File: src/rtl/path_delay_sequencer.sv
// -----------------------------------------------------------------------------
// path_delay_sequencer
//
// Measures the propagation delay of one of NUM_PATHS chained delay lines. One
// path is selected, left to settle, then sent a transition. The sequencer
// counts clock cycles until the synchronised path output follows. It repeats
// this for a programmed number of runs, alternating the edge polarity, and
// reports the accumulated delay, the number of timed-out runs and the path id.
//
// Optional build macro:
//   MINMAX_EN  adds res_min / res_max, the smallest and largest per-run delay
//              taken over the runs that did not time out.
//
// Ports:
//   clk, rst_n    clock (rising edge) and asynchronous active-low reset
//   start         measurement request, sampled only in IDLE
//   path_id_in    path to measure, captured together with start
//   runs_in       number of runs, captured together with start (0 means 1)
//   busy          high in every state except IDLE
//   path_sel      registered path select; changes only in IDLE
//   path_launch   registered transition driven into the selected path
//   path_result   selected path output, asynchronous to clk
//   res_valid     result available (held in DONE)
//   res_ready     result consumer ready
//   res_total     sum of per-run delays over runs that did not time out
//   res_timeouts  number of runs that timed out
//   res_path_id   path the result belongs to
//   res_min/max   (MINMAX_EN only) per-run delay extremes
//   state_dbg     current FSM state, for observation only
//
// Result handshake: a result transfers on a cycle where res_valid and
// res_ready are both high. res_* stay stable while res_valid is high and the
// transfer has not happened; res_valid falls on the cycle after the transfer.
// -----------------------------------------------------------------------------
module path_delay_sequencer #(
  parameter int NUM_PATHS  = 4,
  parameter int PATH_W     = 2,
  parameter int CNT_W      = 8,
  parameter int RUN_W      = 4,
  parameter int TIMEOUT    = 200,
  parameter int SETTLE_CYC = 16
) (
  input  logic                   clk,
  input  logic                   rst_n,
  input  logic                   start,
  input  logic [PATH_W-1:0]      path_id_in,
  input  logic [RUN_W-1:0]       runs_in,
  output logic                   busy,
  output logic [PATH_W-1:0]      path_sel,
  output logic                   path_launch,
  input  logic                   path_result,
  output logic                   res_valid,
  input  logic                   res_ready,
  output logic [CNT_W+RUN_W-1:0] res_total,
  output logic [RUN_W-1:0]       res_timeouts,
  output logic [PATH_W-1:0]      res_path_id,
`ifdef MINMAX_EN
  output logic [CNT_W-1:0]       res_min,
  output logic [CNT_W-1:0]       res_max,
`endif
  output logic [2:0]             state_dbg
);

  localparam int SW = (SETTLE_CYC > 1) ? $clog2(SETTLE_CYC) : 1;
  localparam int TW = CNT_W + RUN_W;

  typedef enum logic [2:0] {
    S_IDLE   = 3'd0,
    S_SETTLE = 3'd1,
    S_LAUNCH = 3'd2,
    S_WAIT   = 3'd3,
    S_RECORD = 3'd4,
    S_DONE   = 3'd5
  } state_t;

  state_t            state, state_next;
  logic              res_s1, res_s;
  logic [RUN_W-1:0]  runs, run_idx, timeouts;
  logic [SW-1:0]     settle_cnt;
  logic [CNT_W-1:0]  cnt, delay;
  logic              timed_out;
  logic [TW-1:0]     total;
  logic              match, settle_end, run_last;
`ifdef MINMAX_EN
  logic [CNT_W-1:0]  min_q, max_q;
`endif

  // Path output reaches us through two flops; their latency is part of the
  // reported delay.
  always_ff @(posedge clk or negedge rst_n) begin
    if (!rst_n) begin
      res_s1 <= 1'b0;
      res_s  <= 1'b0;
    end else begin
      res_s1 <= path_result;
      res_s  <= res_s1;
    end
  end

  always_ff @(posedge clk or negedge rst_n) begin
    if (!rst_n) state <= S_IDLE;
    else        state <= state_next;
  end

  always_comb begin
    state_next = state;
    match      = (res_s == path_launch);
    settle_end = (settle_cnt == SW'(SETTLE_CYC - 1));
    run_last   = ((run_idx + RUN_W'(1)) == runs);
    case (state)
      S_IDLE:   if (start) state_next = S_SETTLE;
      S_SETTLE: if (settle_end && match) state_next = S_LAUNCH;
      S_LAUNCH: state_next = S_WAIT;
      S_WAIT:   if (match || (cnt == CNT_W'(TIMEOUT))) state_next = S_RECORD;
      S_RECORD: state_next = run_last ? S_DONE : S_SETTLE;
      S_DONE:   if (res_ready) state_next = S_IDLE;
      default:  state_next = S_IDLE;
    endcase
  end

  always_ff @(posedge clk or negedge rst_n) begin
    if (!rst_n) begin
      path_sel    <= '0;
      path_launch <= 1'b0;
      runs        <= '0;
      run_idx     <= '0;
      timeouts    <= '0;
      settle_cnt  <= '0;
      cnt         <= '0;
      delay       <= '0;
      timed_out   <= 1'b0;
      total       <= '0;
`ifdef MINMAX_EN
      min_q       <= '1;
      max_q       <= '0;
`endif
    end else begin
      case (state)
        S_IDLE: begin
          if (start) begin
            path_sel   <= path_id_in;
            runs       <= (runs_in == '0) ? RUN_W'(1) : runs_in;
            run_idx    <= '0;
            timeouts   <= '0;
            total      <= '0;
            settle_cnt <= '0;
`ifdef MINMAX_EN
            min_q      <= '1;
            max_q      <= '0;
`endif
          end
        end
        S_SETTLE: begin
          // At the end of the window the count restarts whether or not the
          // path was quiet; a noisy path simply gets another full window.
          if (settle_end) settle_cnt <= '0;
          else            settle_cnt <= settle_cnt + SW'(1);
        end
        S_LAUNCH: begin
          path_launch <= ~path_launch;
          cnt         <= CNT_W'(1);
        end
        S_WAIT: begin
          if (match) begin
            delay     <= cnt;
            timed_out <= 1'b0;
          end else if (cnt == CNT_W'(TIMEOUT)) begin
            timeouts  <= timeouts + RUN_W'(1);
            timed_out <= 1'b1;
          end else begin
            cnt <= cnt + CNT_W'(1);
          end
        end
        S_RECORD: begin
          if (!timed_out) begin
            total <= total + TW'(delay);
`ifdef MINMAX_EN
            if (delay < min_q) min_q <= delay;
            if (delay > max_q) max_q <= delay;
`endif
          end
          run_idx    <= run_idx + RUN_W'(1);
          settle_cnt <= '0;
        end
        default: ;
      endcase
    end
  end

  assign busy         = (state != S_IDLE);
  assign res_valid    = (state == S_DONE);
  assign res_total    = total;
  assign res_timeouts = timeouts;
  assign res_path_id  = path_sel;
  assign state_dbg    = state;
`ifdef MINMAX_EN
  assign res_min      = min_q;
  assign res_max      = max_q;
`endif

endmodule

File: config.mk
export PLATFORM = ihp-sg13g2
export DESIGN_NAME = path_delay_sequencer
export DESIGN_NICKNAME = d
export VERILOG_FILES = /design/src/rtl/path_delay_sequencer.sv
export SDC_FILE = /design/constraint.sdc
export NUM_CORES = 1
export LEC_CHECK = 0
export BUFFER_PORTS_ARGS = -buffer_cell sg13g2_buf_2
export CAP_MARGIN = 20
export CORE_UTILIZATION = 58
export CTS_CLUSTER_SIZE = 8
export DETAILED_ROUTE_END_ITERATION = 12
export MAX_ROUTING_LAYER = Metal4
export PLACE_DENSITY = 0.81
export SYNTH_ARGS = -nofsm -noshare
export SYNTH_HDL_FRONTEND = slang
export SYNTH_SLANG_ARGS = --single-unit
File: constraint.sdc
create_clock -name clk -period 1.8 [get_ports clk]
set_input_delay 0.45 -clock clk [delete_from_list [all_inputs] [get_ports clk]]
set_output_delay 0.45 -clock clk [all_outputs]
set_load 0.01 [all_outputs]
Word-level counts from Yosys, hierarchy flattened
Index checks and enable logic that the tools add are counted.
Widths: inputs -> output; s select.
{"block": "op_classes", "addsub": 5, "eq_ne": 17, "mux": 22, "n_bitwise": 1, "n_reduce_logical": 19}
{"cell": "$mux 12", "count": 2}
{"cell": "$pmux 12 s2", "count": 1}
{"cell": "$mux 4", "count": 5}
{"cell": "$pmux 3 s6", "count": 1}
{"cell": "$mux 8", "count": 2}
{"cell": "$pmux 4 s2", "count": 2}
{"cell": "$pmux 8 s2", "count": 1}
{"cell": "$mux 3", "count": 5}
{"cell": "$ne 2x2->1 const B", "count": 7}
{"cell": "$add 12x8->12", "count": 1}
{"cell": "$add 4x1->4 const B", "count": 3}
{"cell": "$pmux 4 s3", "count": 1}
{"cell": "$reduce_and 2->1", "count": 5}
{"cell": "$add 8x1->8 const B", "count": 1}
{"cell": "$eq 8x8->1 const B", "count": 1}
{"cell": "$reduce_and 4->1", "count": 2}
{"cell": "$reduce_bool 2->1", "count": 4}
{"cell": "$eq 3x2->1 const B", "count": 2}
{"cell": "$eq 3x3->1 const B", "count": 2}
{"cell": "$reduce_and 3->1", "count": 2}
{"cell": "$reduce_bool 3->1", "count": 2}
{"cell": "$eq 4x4->1", "count": 1}
{"cell": "$eq 4x4->1 const B", "count": 1}
{"cell": "$logic_not 4->1", "count": 1}
{"cell": "other kinds (8)", "count": 9}
{"block": "totals", "reg_bits": 53, "inputBits": 11, "output_inout_bits": 26, "wordCells": 77}

Depth between registers and ports, before layout
Gate-level depths: netlist of run 1.
{"block": "logic_depth", "word_depth": 4, "ltp_mapped": 9, "mapped_depth_nobuf": 7}

Worst setup path after synthesis of run 1
No wires, ideal clock.
{"block": "synth_path", "path_kind": "flip-flop to flip-flop", "startpoint": "register total[1], in the netlist res_total[1]", "endpoint": "register total[11], in the netlist res_total[11]", "setup_ns": 0.123, "arrival_ns": 1.223, "required_time_ns": 1.677, "path_slack_ns": 0.454, "path_stages_with_launch": 8, "path_buffers": 0, "synth_period_minus_slack_ns": 1.346, "path_cell_list": "dfrbpq_1 a22oi_1 o21ai_1 nand2_2 a221oi_1 o21ai_1 or3_1 a21oi_1"}
{"block": "synth_between", "elab_chain_len": 3}
{"element": "start, declared", "line": "82", "text": "logic [TW-1:0] total;"}
{"element": "start signal, assigned", "line": "176", "text": "total <= total + TW'(delay);"}
{"element": "$add 12x8->12", "line": "176"}
{"element": "$mux 12", "line": "175", "text": "if (!timed_out) begin"}
{"element": "$pmux 12 s2", "line": "138", "text": "case (state)"}
Every way passes these cells. The select of a mux whose other input is x is not followed.
A chain may end at the register's enable or synchronous reset.

Final worst setup path of run 1
{"block": "layout_path", "startpoint": "register total[1], in the netlist res_total[1]", "endpoint": "register total[10], in the netlist res_total[10]"}
The elaborated chain is that of the path after synthesis.

==> qor.yml, run 1 <==
status:
  outcome: "complete, no violations"
timing:
  max_freq_mhz: 672
  period_share_pct: 82.6
  drv_fanout: 0
  drv_slew: 0
  setup_tns_ns: 0
  hold_violations: 0
  slew_headroom_pct: 87.3
  fin_skew_ns: 0.00631
  setup_viol: 0
  fin_crit_ns: 1.49
  rsz0062_at_grt: "false"
  worst_pin_slew_ns: 0.317
flow_run:
  maxCapViolations: 0
yosys:
  syn_avg_cell_area_um2: 15.7
  syn_area_um2: 5350
  synthCells: 341
  ys_types: 28
  yosysWarningCount: 1
  synthesis.nets: 352
  ys_seq_elements: 53
  synth_top_area_cell: "dfrbpq_1"
  synth_commonest_cells: "o21ai_1, dfrbpq_1, nand2_1"
  ys_seq_area_share_pct: 48.5
  synth_top_area_share_pct: 48.5
  synth_flop_cell: "dfrbpq_1"
  yosys-top-cells-area: "dfrbpq_1, o21ai_1, mux2_1, nand2_1, a21oi_1"
  synth.most_common_cell: "o21ai_1"
routing:
  dr_wl_metal3_mm: 3.81
  wl_mm: 8.96
  metal2_length_mm: 4.96
  avgViaCountPerCell: 6.27
  wl_per_cell_um: 22.4
  ant_nets: 0
  dr.pass1.iters: 4
  vias: 2508
  drc: 0
  drtIter0Drc: 150
  wl_metal4_um: 201
cts:
  cts_inserted_buffers: 9
  cts_setup_buffers: 0
  clockBufferDepth: 2
  cts_resized: 0
  numClockSinks: 53
  hold_buffers: 0
  htreeDepth: 3
  clkLatencyLatePin_ns: 0.23
  clk_pin_slew_ns: 0.05
  cts_tree: "done"
  cts.root.buffer_cell: "buf_4"
place:
  place.gp.congestion: 0.651
  dpl.hpwl_mm: 6.98
  place.port_buffers: 36
global_routing:
  use_metal4_pct: 0
  grt_first_pass_wirelength_mm: 14.9
  antenna_found_initial: 0
  use_metal2_pct: 20.3
  grtUsageTotal_pct: 10.3
  globalRoute.busiestLayer: "Metal2"
  overflow: 0
  grt_max_degree: 9
  metal3_usage_pct: 10.6
  grt_pass1_vias: 2456
worst_setup_path:
  r2r_start: "res_total[1]"
  start_kind: "register"
  cp_max_fo: 5
  end_kind: "register"
  startpoint: "res_total[1]"
  crit_required_ns: 1.90
  critPathKind: "register to register"
  critPathArrivalTime_ns: 1.58
floorplanning:
  start_util_pct: 59.3
  placementRows: 25
  fp.coreArea_um2: 9030
  fp.dieH_um: 131
  n_tap_cell: 0
  io_pins: 37
  dieArea_um2: 17200
  fp.dieW_um: 131
pwr:
  irDropWorstVdd_mv: 8.09
  leakage_nw: 220
  powerDensity_nw_per_um2: 561
  power_w: 0.00331
hold_path:
  worstHoldStart: "res_s1"
  hold_class: "register to register"
cells_and_area:
  syn2layout_area_growth_pct: 10.1
  fillCellCount: 468
  drive_above_1_share_pct: 13.3
  post-route-util_pct: 65.3
  antenna_cells: 0
  fin_nets: 410
[stage by stage]
step	instance area, um^2	std cells	setup WS (ns)	hold slack (ns)
CTS	5890	400	0.317	0.199
global route	5890	400	0.142	0.201
floorplan	5350	341	0.454	0.184
finish	5890	400	0.313	0.193
detailed placement	5750	388	0.333	0.191
global placement	5750	388	0.386	0.185
[power by group]
part           total (W)  internal, W  switching, W
sequential       0.00215      0.00196      0.000185
combinational   0.000727     0.000345      0.000382
clock           0.000434     0.000189      0.000244
[per-layer routing]
layer | vias to the layer above | share of wire, %
Metal5 | - | 0
Metal4 | 0 | 2.2
Metal3 | 36 | 42
Metal2 | 1134 | 55
Metal1 | 1338 | -
[critical path, stage by stage, from the launching register on]
cell and delay [ns]:
dfrbpq_1 0.22, a22oi_1 0.11, o21ai_1 0.22, nand2_2 0.13
a221oi_1 0.24, o21ai_1 0.19, or3_1 0.17, a21oi_1 0.08
[registers in the layout, summed over array words and instances (netlist names)]
| register | flops |
|---|---|
| res_total | 12 |
| cnt | 8 |
| delay | 8 |
| res_timeouts | 4 |
| run_idx | 4 |
| runs | 4 |
| settle_cnt | 4 |
| state_dbg | 3 |
| path_sel | 2 |
| path_launch | 1 |
| res_s | 1 |
| res_s1 | 1 |
| timed_out | 1 |
[kinds of logic (layout without fill, tap and decap cells)]
group / after synthesis / after routing / synth area share (%)
muxes: 16 / 16 / 5.42
xor gates and xnor gates: 13 / 13 / 3.53
and+or+nand+nor: 126 / 126 / 20.4
AOI/OAI and AO/OA: 99 / 99 / 18.0
DFF: 53 / 53 / 48.5
buffers and inverters: 34 / 93 / 4.20
[path summary, 6_finish.rpt]
| path | depth (start not counted) | slack, ns | endpoint |
|---|---|---|---|
| min reg2reg | 0 | 0.19 | res_s |
| min in group asynchronous | 1 | 0.45 | cnt[6] |
| max reg2reg | 7 | 0.31 | res_total[10] |
| max | 7 | 0.31 | res_total[10] |
| max in group asynchronous | 3 | 0.85 | res_total[3] |
| min | 0 | 0.19 | res_s |
[cell usage in the layout, fill, tap and decap left out, drive strengths merged, types with 7 or more instances in the layout]
master	netlist	layout
and2	7	7
nor2b	8	8
nor2	27	27
a21o	9	9
a22oi	8	8
o21ai	57	57
xnor2	11	11
mux2	16	16
dfrbpq	53	53
nand3	12	12
nor3	10	10
a21oi	22	22
buf	15	71
nand2	38	38
inv	19	22
[layout make-up]
class / count / area [um^2] / area share (%)
flip-flops and latches: 53 / 2600 / 44.0
multi-input cells: 254 / 2530 / 42.9
repair buffers: 62 / 517 / 8.77
clock buffers: 9 / 131 / 2.22
inverters: 19 / 103 / 1.75
clock inverters: 3 / 16.3 / 0.277
(Power assumes the default switching activity.)
==> run 2, diff against run 1 <==
--- a/config.mk
+++ b/config.mk
@@ -7,11 +7,11 @@
 export LEC_CHECK = 0
 export BUFFER_PORTS_ARGS = -buffer_cell sg13g2_buf_2
 export CAP_MARGIN = 20
-export CORE_UTILIZATION = 58
+export CORE_UTILIZATION = 53
 export CTS_CLUSTER_SIZE = 8
 export DETAILED_ROUTE_END_ITERATION = 12
 export MAX_ROUTING_LAYER = Metal4
-export PLACE_DENSITY = 0.81
+export PLACE_DENSITY = 0.78
 export SYNTH_ARGS = -nofsm -noshare
 export SYNTH_HDL_FRONTEND = slang
 export SYNTH_SLANG_ARGS = --single-unit
==> constraint.sdc (replaced) <==
create_clock -name clk -period 1.3 [get_ports clk]
set_input_delay 0.325 -clock clk [delete_from_list [all_inputs] [get_ports clk]]
set_output_delay 0.325 -clock clk [all_outputs]
set_load 0.01 [all_outputs]
==> run 2 against run 1 <==
Critical endpoint is now res_total[7]. Register-to-register slack lost 0.29 ns. Sequential power grew 38%. Clock-buffer cell count is 4 higher. First-iteration DRC count increased by 8.7%. Critical path type unchanged. Worst hold slack worse by 0.021 ns. Combinational power increased by 54%. Routed wire length up 5.6%. Fmax is 17% higher. Sequential share of layout area fell by 2.2 points.
==> qor.yml, run 2 (synthesized netlist as in run 1, its figures left out) <==
status:
  outcome: "complete, no violations"  # unchanged
pwr:
  leakage_nw: 255  # was 220 nW
  irDropWorstVdd_mv: 5.77  # was 8.09 mV
  powerDensity_nw_per_um2: 759  # was 561 nW/um^2
cells_and_area:
  fillCellCount: 508  # was 468
  syn2layout_area_growth_pct: 16.7  # was 10.1%
  post-route-util_pct: 63.6  # was 65.3%
  mostFrequentLayoutCell: "o21ai_1"  # unchanged
  largest_register_ffs: 12  # unchanged
  antenna_cells: 0  # unchanged
  drive_above_1_share_pct: 17.9  # was 13.3%
  fin_nets: 441  # was 410
  layout_common_cells: "o21ai_1, buf_1, dfrbpq_1"  # was o21ai_1, dfrbpq_1, buf_2
cts:
  clockBufferDepth: 2  # unchanged
  clkLatencyLatePin_ns: 0.24  # was 0.23 ns
  htreeDepth: 3  # unchanged
  cts_inserted_buffers: 9  # unchanged
  hold_buffers: 0  # unchanged
  numClockSinks: 53  # unchanged
  cts_tree: "done"  # unchanged
  clk_pin_slew_ns: 0.05  # about the same
  cts.root.buffer_cell: "buf_4"  # unchanged
flow_run:
  maxCapViolations: 0  # unchanged
timing:
  rsz0062_at_grt: "true"  # was false
  layout_setup_ws_ns: 0.0259  # was 0.313 ns
  setup_viol: 0  # unchanged
  drv_fanout: 0  # unchanged
  drv_slew: 0  # unchanged
  max_freq_mhz: 785  # was 672 MHz
  setup_tns_ns: 0  # unchanged
  slew_headroom_pct: 89.8  # was 87.3%
  fin_crit_ns: 1.27  # was 1.49 ns
  worst_pin_slew_ns: 0.255  # was 0.317 ns
  whs_ns: 0.172  # was 0.193 ns
  fin_skew_ns: 0.00971  # was 0.00631 ns
  hold_violations: 0  # unchanged
  period_share_pct: 98.0  # was 82.6%
place:
  post-place-ws_ns: -0.0203  # was 0.333 ns
  place.port_buffers: 36  # unchanged
  place.gp.congestion: 0.586  # was 0.651
  dpl.hpwl_mm: 7.26  # was 6.98 mm
hold_path:
  hold_class: "input port to register"  # was register to register
  holdPathStages: 1  # was 0
floorplanning:
  dieArea_um2: 18400  # was 17200 um^2
  io_pins: 37  # unchanged
  start_util_pct: 54.5  # was 59.3%
  fp.coreArea_um2: 9810  # was 9030 um^2
  fp.dieH_um: 135  # was 131 um
  fp.dieW_um: 135  # was 131 um
  n_tap_cell: 0  # unchanged
  placementRows: 26  # was 25
global_routing:
  grt_first_pass_wirelength_mm: 15.2  # was 14.9 mm
  grt_max_degree: 9  # unchanged
  grtUsageTotal_pct: 10.1  # was 10.3%
  antenna_found_initial: 0  # unchanged
  grt_pass1_vias: 2617  # was 2456
  overflow: 0  # unchanged
routing:
  wl_per_cell_um: 21.8  # was 22.4 um
  drc: 0  # unchanged
  wl_mm: 9.46  # was 8.96 mm
  dr.pass1.iters: 5  # was 4
  avgViaCountPerCell: 6.10  # was 6.27
  vias: 2652  # was 2508
  drtIter0Drc: 163  # was 150
  ant_nets: 0  # unchanged
worst_setup_path:
  critPathArrivalTime_ns: 1.39  # was 1.58 ns
  cp_max_fo: 4  # was 5
  critPathKind: "register to register"  # unchanged
  r2r_cells: 8  # was 7
  start_kind: "register"  # unchanged
  end_kind: "register"  # unchanged
  crit_required_ns: 1.41  # was 1.90 ns
==> run 2: changes by cell type in the layout (fill, tap and decap cells not counted), moves of 2 or more <==
cell | before | now
buf_1 | 25 | 51
buf_2 | 37 | 43
dfrbpq_1 | 53 | 45
buf_4 | 9 | 11
dfrbpq_2 | 0 | 8
inv_1 | 22 | 20
==> run 2: path summary, 6_finish.rpt <==
check / end / from / slack [ns]
worst max-delay path: res_total[7] / res_total[1] / 0.03
worst min-delay path: res_s1 / path_result / 0.17
worst max register to register: res_total[7] / res_total[1] / 0.03
worst min register to register: res_s / res_s1 / 0.20
max in group asynchronous: res_total[10] / rst_n / 0.58
min in group asynchronous: settle_cnt[1] / rst_n / 0.34
==> run 2: repair_timing <==
item	in CTS	in global routing
gates cloned	0	0
endpoints found under the setup margin	5	15
setup buffers	3	8
pin swaps	2	15
gates resized for setup	4	13
==> run 2: area by class of cell <==
cell class	instances	area, um^2	area share [%]
flip-flops and latches	53	2610	41.8
clock buffers	13	160	2.56
multi-input cells	254	2560	41.1
repair buffers	93	784	12.6
clock inverters	3	16.3	0.261
inverters	19	111	1.77
==> run 2: routing by layer <==
layer / routed length, um / GRT usage [%]
Metal2: 5150 / 19.5
Metal3: 3990 / 10.6
Metal4: 325 / 0.103
Metal5: 0 / -
==> run 2: power breakdown <==
| part | switching, W | internal, W | total [W] |
|---|---|---|---|
| logic | 0.000587 | 0.000529 | 0.00112 |
| registers | 0.000237 | 0.00273 | 0.00296 |
| clock network | 0.000366 | 0.000297 | 0.000664 |
==> run 2: worst max-delay path, cell delays in order, from the launching register on <==
cell	delay, ns
dfrbpq_2	0.21
a22oi_1	0.10
o21ai_1	0.16
nand2_2	0.10
a22oi_1	0.17
buf_1	0.11
o21ai_1	0.08
mux2_1	0.15
nand3b_1	0.08
==> run 2: stage by stage <==
stage / power (W) / area [um^2] / std cells
6_report: 0.00474 / 6250 / 435
5_1_grt: 0.00498 / 6250 / 435
4_1_cts: 0.00473 / 6150 / 428
3_5_place_dp: 0.00407 / 5930 / 409
3_3_place_gp: 0.00402 / 5930 / 409
2_1_floorplan: 0.00364 / 5360 / 341
==> run 3, diff against run 2 <==
--- a/config.mk
+++ b/config.mk
@@ -11,7 +11,7 @@
 export CTS_CLUSTER_SIZE = 8
 export DETAILED_ROUTE_END_ITERATION = 12
 export MAX_ROUTING_LAYER = Metal4
-export PLACE_DENSITY = 0.78
+export PLACE_DENSITY = 0.87
 export SYNTH_ARGS = -nofsm -noshare
 export SYNTH_HDL_FRONTEND = slang
 export SYNTH_SLANG_ARGS = --single-unit
==> run 3 against run 2 <==
The flow now finishes with violations (setup timing). Flip-flop and latch count unchanged. Global-route usage grew 0.062 points. Sequential power hardly changed. Critical endpoint is now res_total[10]. Largest cell class unchanged. Setup slack lost 0.030 ns. Routed wire length grew 3.3%. Register-to-register slack lost 0.03 ns. Largest power group unchanged. Cell count grew 1.8%.
==> qor.yml, run 3 (synthesized netlist as in run 1, its figures left out) <==
timing:
  worst_pin_slew_ns: 0.257  # was 0.255 ns
  period_share_pct: 100  # was 98.0%
  drv_slew: 0  # unchanged
  whs_ns: 0.160  # was 0.172 ns
  rsz0062_at_grt: "true"  # unchanged
  setup_viol: 1  # was 0
  max_freq_mhz: 767  # was 785 MHz
  fin_skew_ns: 0.0118  # was 0.00971 ns
  slew_headroom_pct: 89.8  # about the same
  hold_violations: 0  # unchanged
  layout_setup_ws_ns: -0.00446  # was 0.0259 ns
  fin_crit_ns: 1.30  # was 1.27 ns
  drv_fanout: 0  # unchanged
floorplanning:
  fp.dieW_um: 135  # unchanged
  placementRows: 26  # unchanged
  n_tap_cell: 0  # unchanged
  start_util_pct: 54.5  # unchanged
  dieArea_um2: 18400  # unchanged
  io_pins: 37  # unchanged
  fp.dieH_um: 135  # unchanged
  fp.coreArea_um2: 9810  # unchanged
place:
  dpl.hpwl_mm: 7.32  # was 7.26 mm
  place.port_buffers: 36  # unchanged
  place.gp.congestion: 0.596  # was 0.586
  place_area_um2: 5940  # was 5930 um^2
pwr:
  irDropWorstVdd_mv: 10.3  # was 5.77 mV
  leakage_nw: 255  # about the same
  powerDensity_nw_per_um2: 754  # was 759 nW/um^2
worst_setup_path:
  critPathKind: "register to register"  # unchanged
  r2r_end: "res_total[10]"  # was res_total[7]
  crit_end: "res_total[10]"  # was res_total[7]
  crit_required_ns: 1.41  # about the same
  r2r_cells: 8  # unchanged
  critPathArrivalTime_ns: 1.42  # was 1.39 ns
  end_kind: "register"  # unchanged
  reg2reg_slack_ns: -0.004  # was 0.03 ns
  r2r_start: "delay[3]"  # was res_total[1]
  startpoint: "delay[3]"  # was res_total[1]
  cp_max_fo: 6  # was 4
  start_kind: "register"  # unchanged
routing:
  metal2_length_mm: 5.31  # was 5.15 mm
  avgViaCountPerCell: 6.21  # was 6.10
  drtIter0Drc: 227  # was 163
  ant_nets: 0  # unchanged
  drc: 0  # unchanged
  wl_mm: 9.77  # was 9.46 mm
  wl_metal4_um: 669  # was 325 um
  dr_wl_metal3_mm: 3.80  # was 3.99 mm
  wl_per_cell_um: 22.1  # was 21.8 um
  dr.pass1.iters: 4  # was 5
  vias: 2750  # was 2652
cells_and_area:
  largest_register_ffs: 12  # unchanged
  post-route-util_pct: 64.3  # was 63.6%
  antenna_cells: 0  # unchanged
  fillCellCount: 481  # was 508
  syn2layout_area_growth_pct: 17.8  # was 16.7%
  drive_above_1_share_pct: 18.1  # was 17.9%
  layout_common_cells: "buf_1, o21ai_1, dfrbpq_1, buf_2, nand2_1"  # was o21ai_1, buf_1, dfrbpq_1
  mostFrequentLayoutCell: "buf_1"  # was o21ai_1
  fin_nets: 450  # was 441
  finalInstanceArea_um2: 6310  # was 6250 um^2
cts:
  clk_pin_slew_ns: 0.06  # was 0.05 ns
  cts.root.buffer_cell: "buf_4"  # unchanged
  cts_inserted_buffers: 9  # unchanged
  htreeDepth: 3  # unchanged
  hold_buffers: 0  # unchanged
  cts_tree: "done"  # unchanged
  clockBufferDepth: 2  # unchanged
  numClockSinks: 53  # unchanged
  clkLatencyLatePin_ns: 0.24  # about the same
flow_run:
  maxCapViolations: 0  # unchanged
global_routing:
  grt_max_degree: 9  # unchanged
  overflow: 0  # unchanged
  grt_pass1_vias: 2549  # was 2617
  grt_first_pass_wirelength_mm: 15.3  # was 15.2 mm
  grtUsageTotal_pct: 10.2  # was 10.1%
  antenna_found_initial: 0  # unchanged
hold_path:
  hold_class: "input port to register"  # unchanged
status:
  outcome: "complete, but fails checks"  # was complete, no violations
  violations: "setup timing"
-- run 3: per-layer routing --
layer   share of wire, %  up-vias  track usage, %
Metal1                 -     1428               -
Metal3                39      131            10.0
Metal5                 0        -               -
Metal2                54     1191            20.6
Metal4               6.8        0               0
-- run 3: final cells by class --
class | count | area (um^2) | share of cell area, %
Clock inverter | 3 | 16.3 | 0.259
Timing Repair Buffer | 102 | 842 | 13.4
Clock buffer | 12 | 152 | 2.42
Inverter | 19 | 105 | 1.67
Sequential cell | 53 | 2610 | 41.5
Multi-Input combinational cell | 254 | 2570 | 40.8
-- run 3: power by group --
group | total, W | internal, W | switching, W
logic | 0.00114 | 0.000537 | 0.000600
clock network | 0.000651 | 0.000288 | 0.000363
registers | 0.00297 | 0.00273 | 0.000238
total | 0.00475 | 0.00355 | 0.00120
-- run 3: per-stage QoR --
stage	std cells	power (W)	worst slack, ns	setup TNS, ns
floorplan	341	0.00364	0.00406	0
global placement	411	0.00401	0.0455	0
detailed placement	411	0.00407	-0.0191	-0.0301
CTS	427	0.00473	0.00929	0
global route	443	0.00502	-0.0725	-0.314
finish	443	0.00475	-0.00446	-0.00446
-- run 3: worst max-delay path, stage by stage (launching register included) --
cell and delay, ns:
dfrbpq_2 0.22, nand3_1 0.11, a21oi_2 0.10, o21ai_1 0.11, a221oi_1 0.22, o21ai_1 0.11, buf_4 0.10, or3_1 0.14
a21oi_2 0.06
-- run 3: how the worst min path moves through the flow --
stage	from	endpoint	slack, ns	cells past startpoint
floorplan	res_s1	res_s	0.18	0
global placement	res_s1	res_s	0.19	0
detailed placement	res_s1	res_s	0.19	0
CTS	path_result	res_s1	0.15	1
global route	path_result	res_s1	0.12	1
finish	path_result	res_s1	0.16	1
-- run 3: repair_timing --
| action | in CTS | in global routing |
|---|---|---|
| setup buffers | 1 | 16 |
| setup endpoints to repair | 3 | 23 |
| gates resized for setup | 3 | 15 |
| pin swaps | 1 | 12 |
| gates cloned | 0 | 0 |
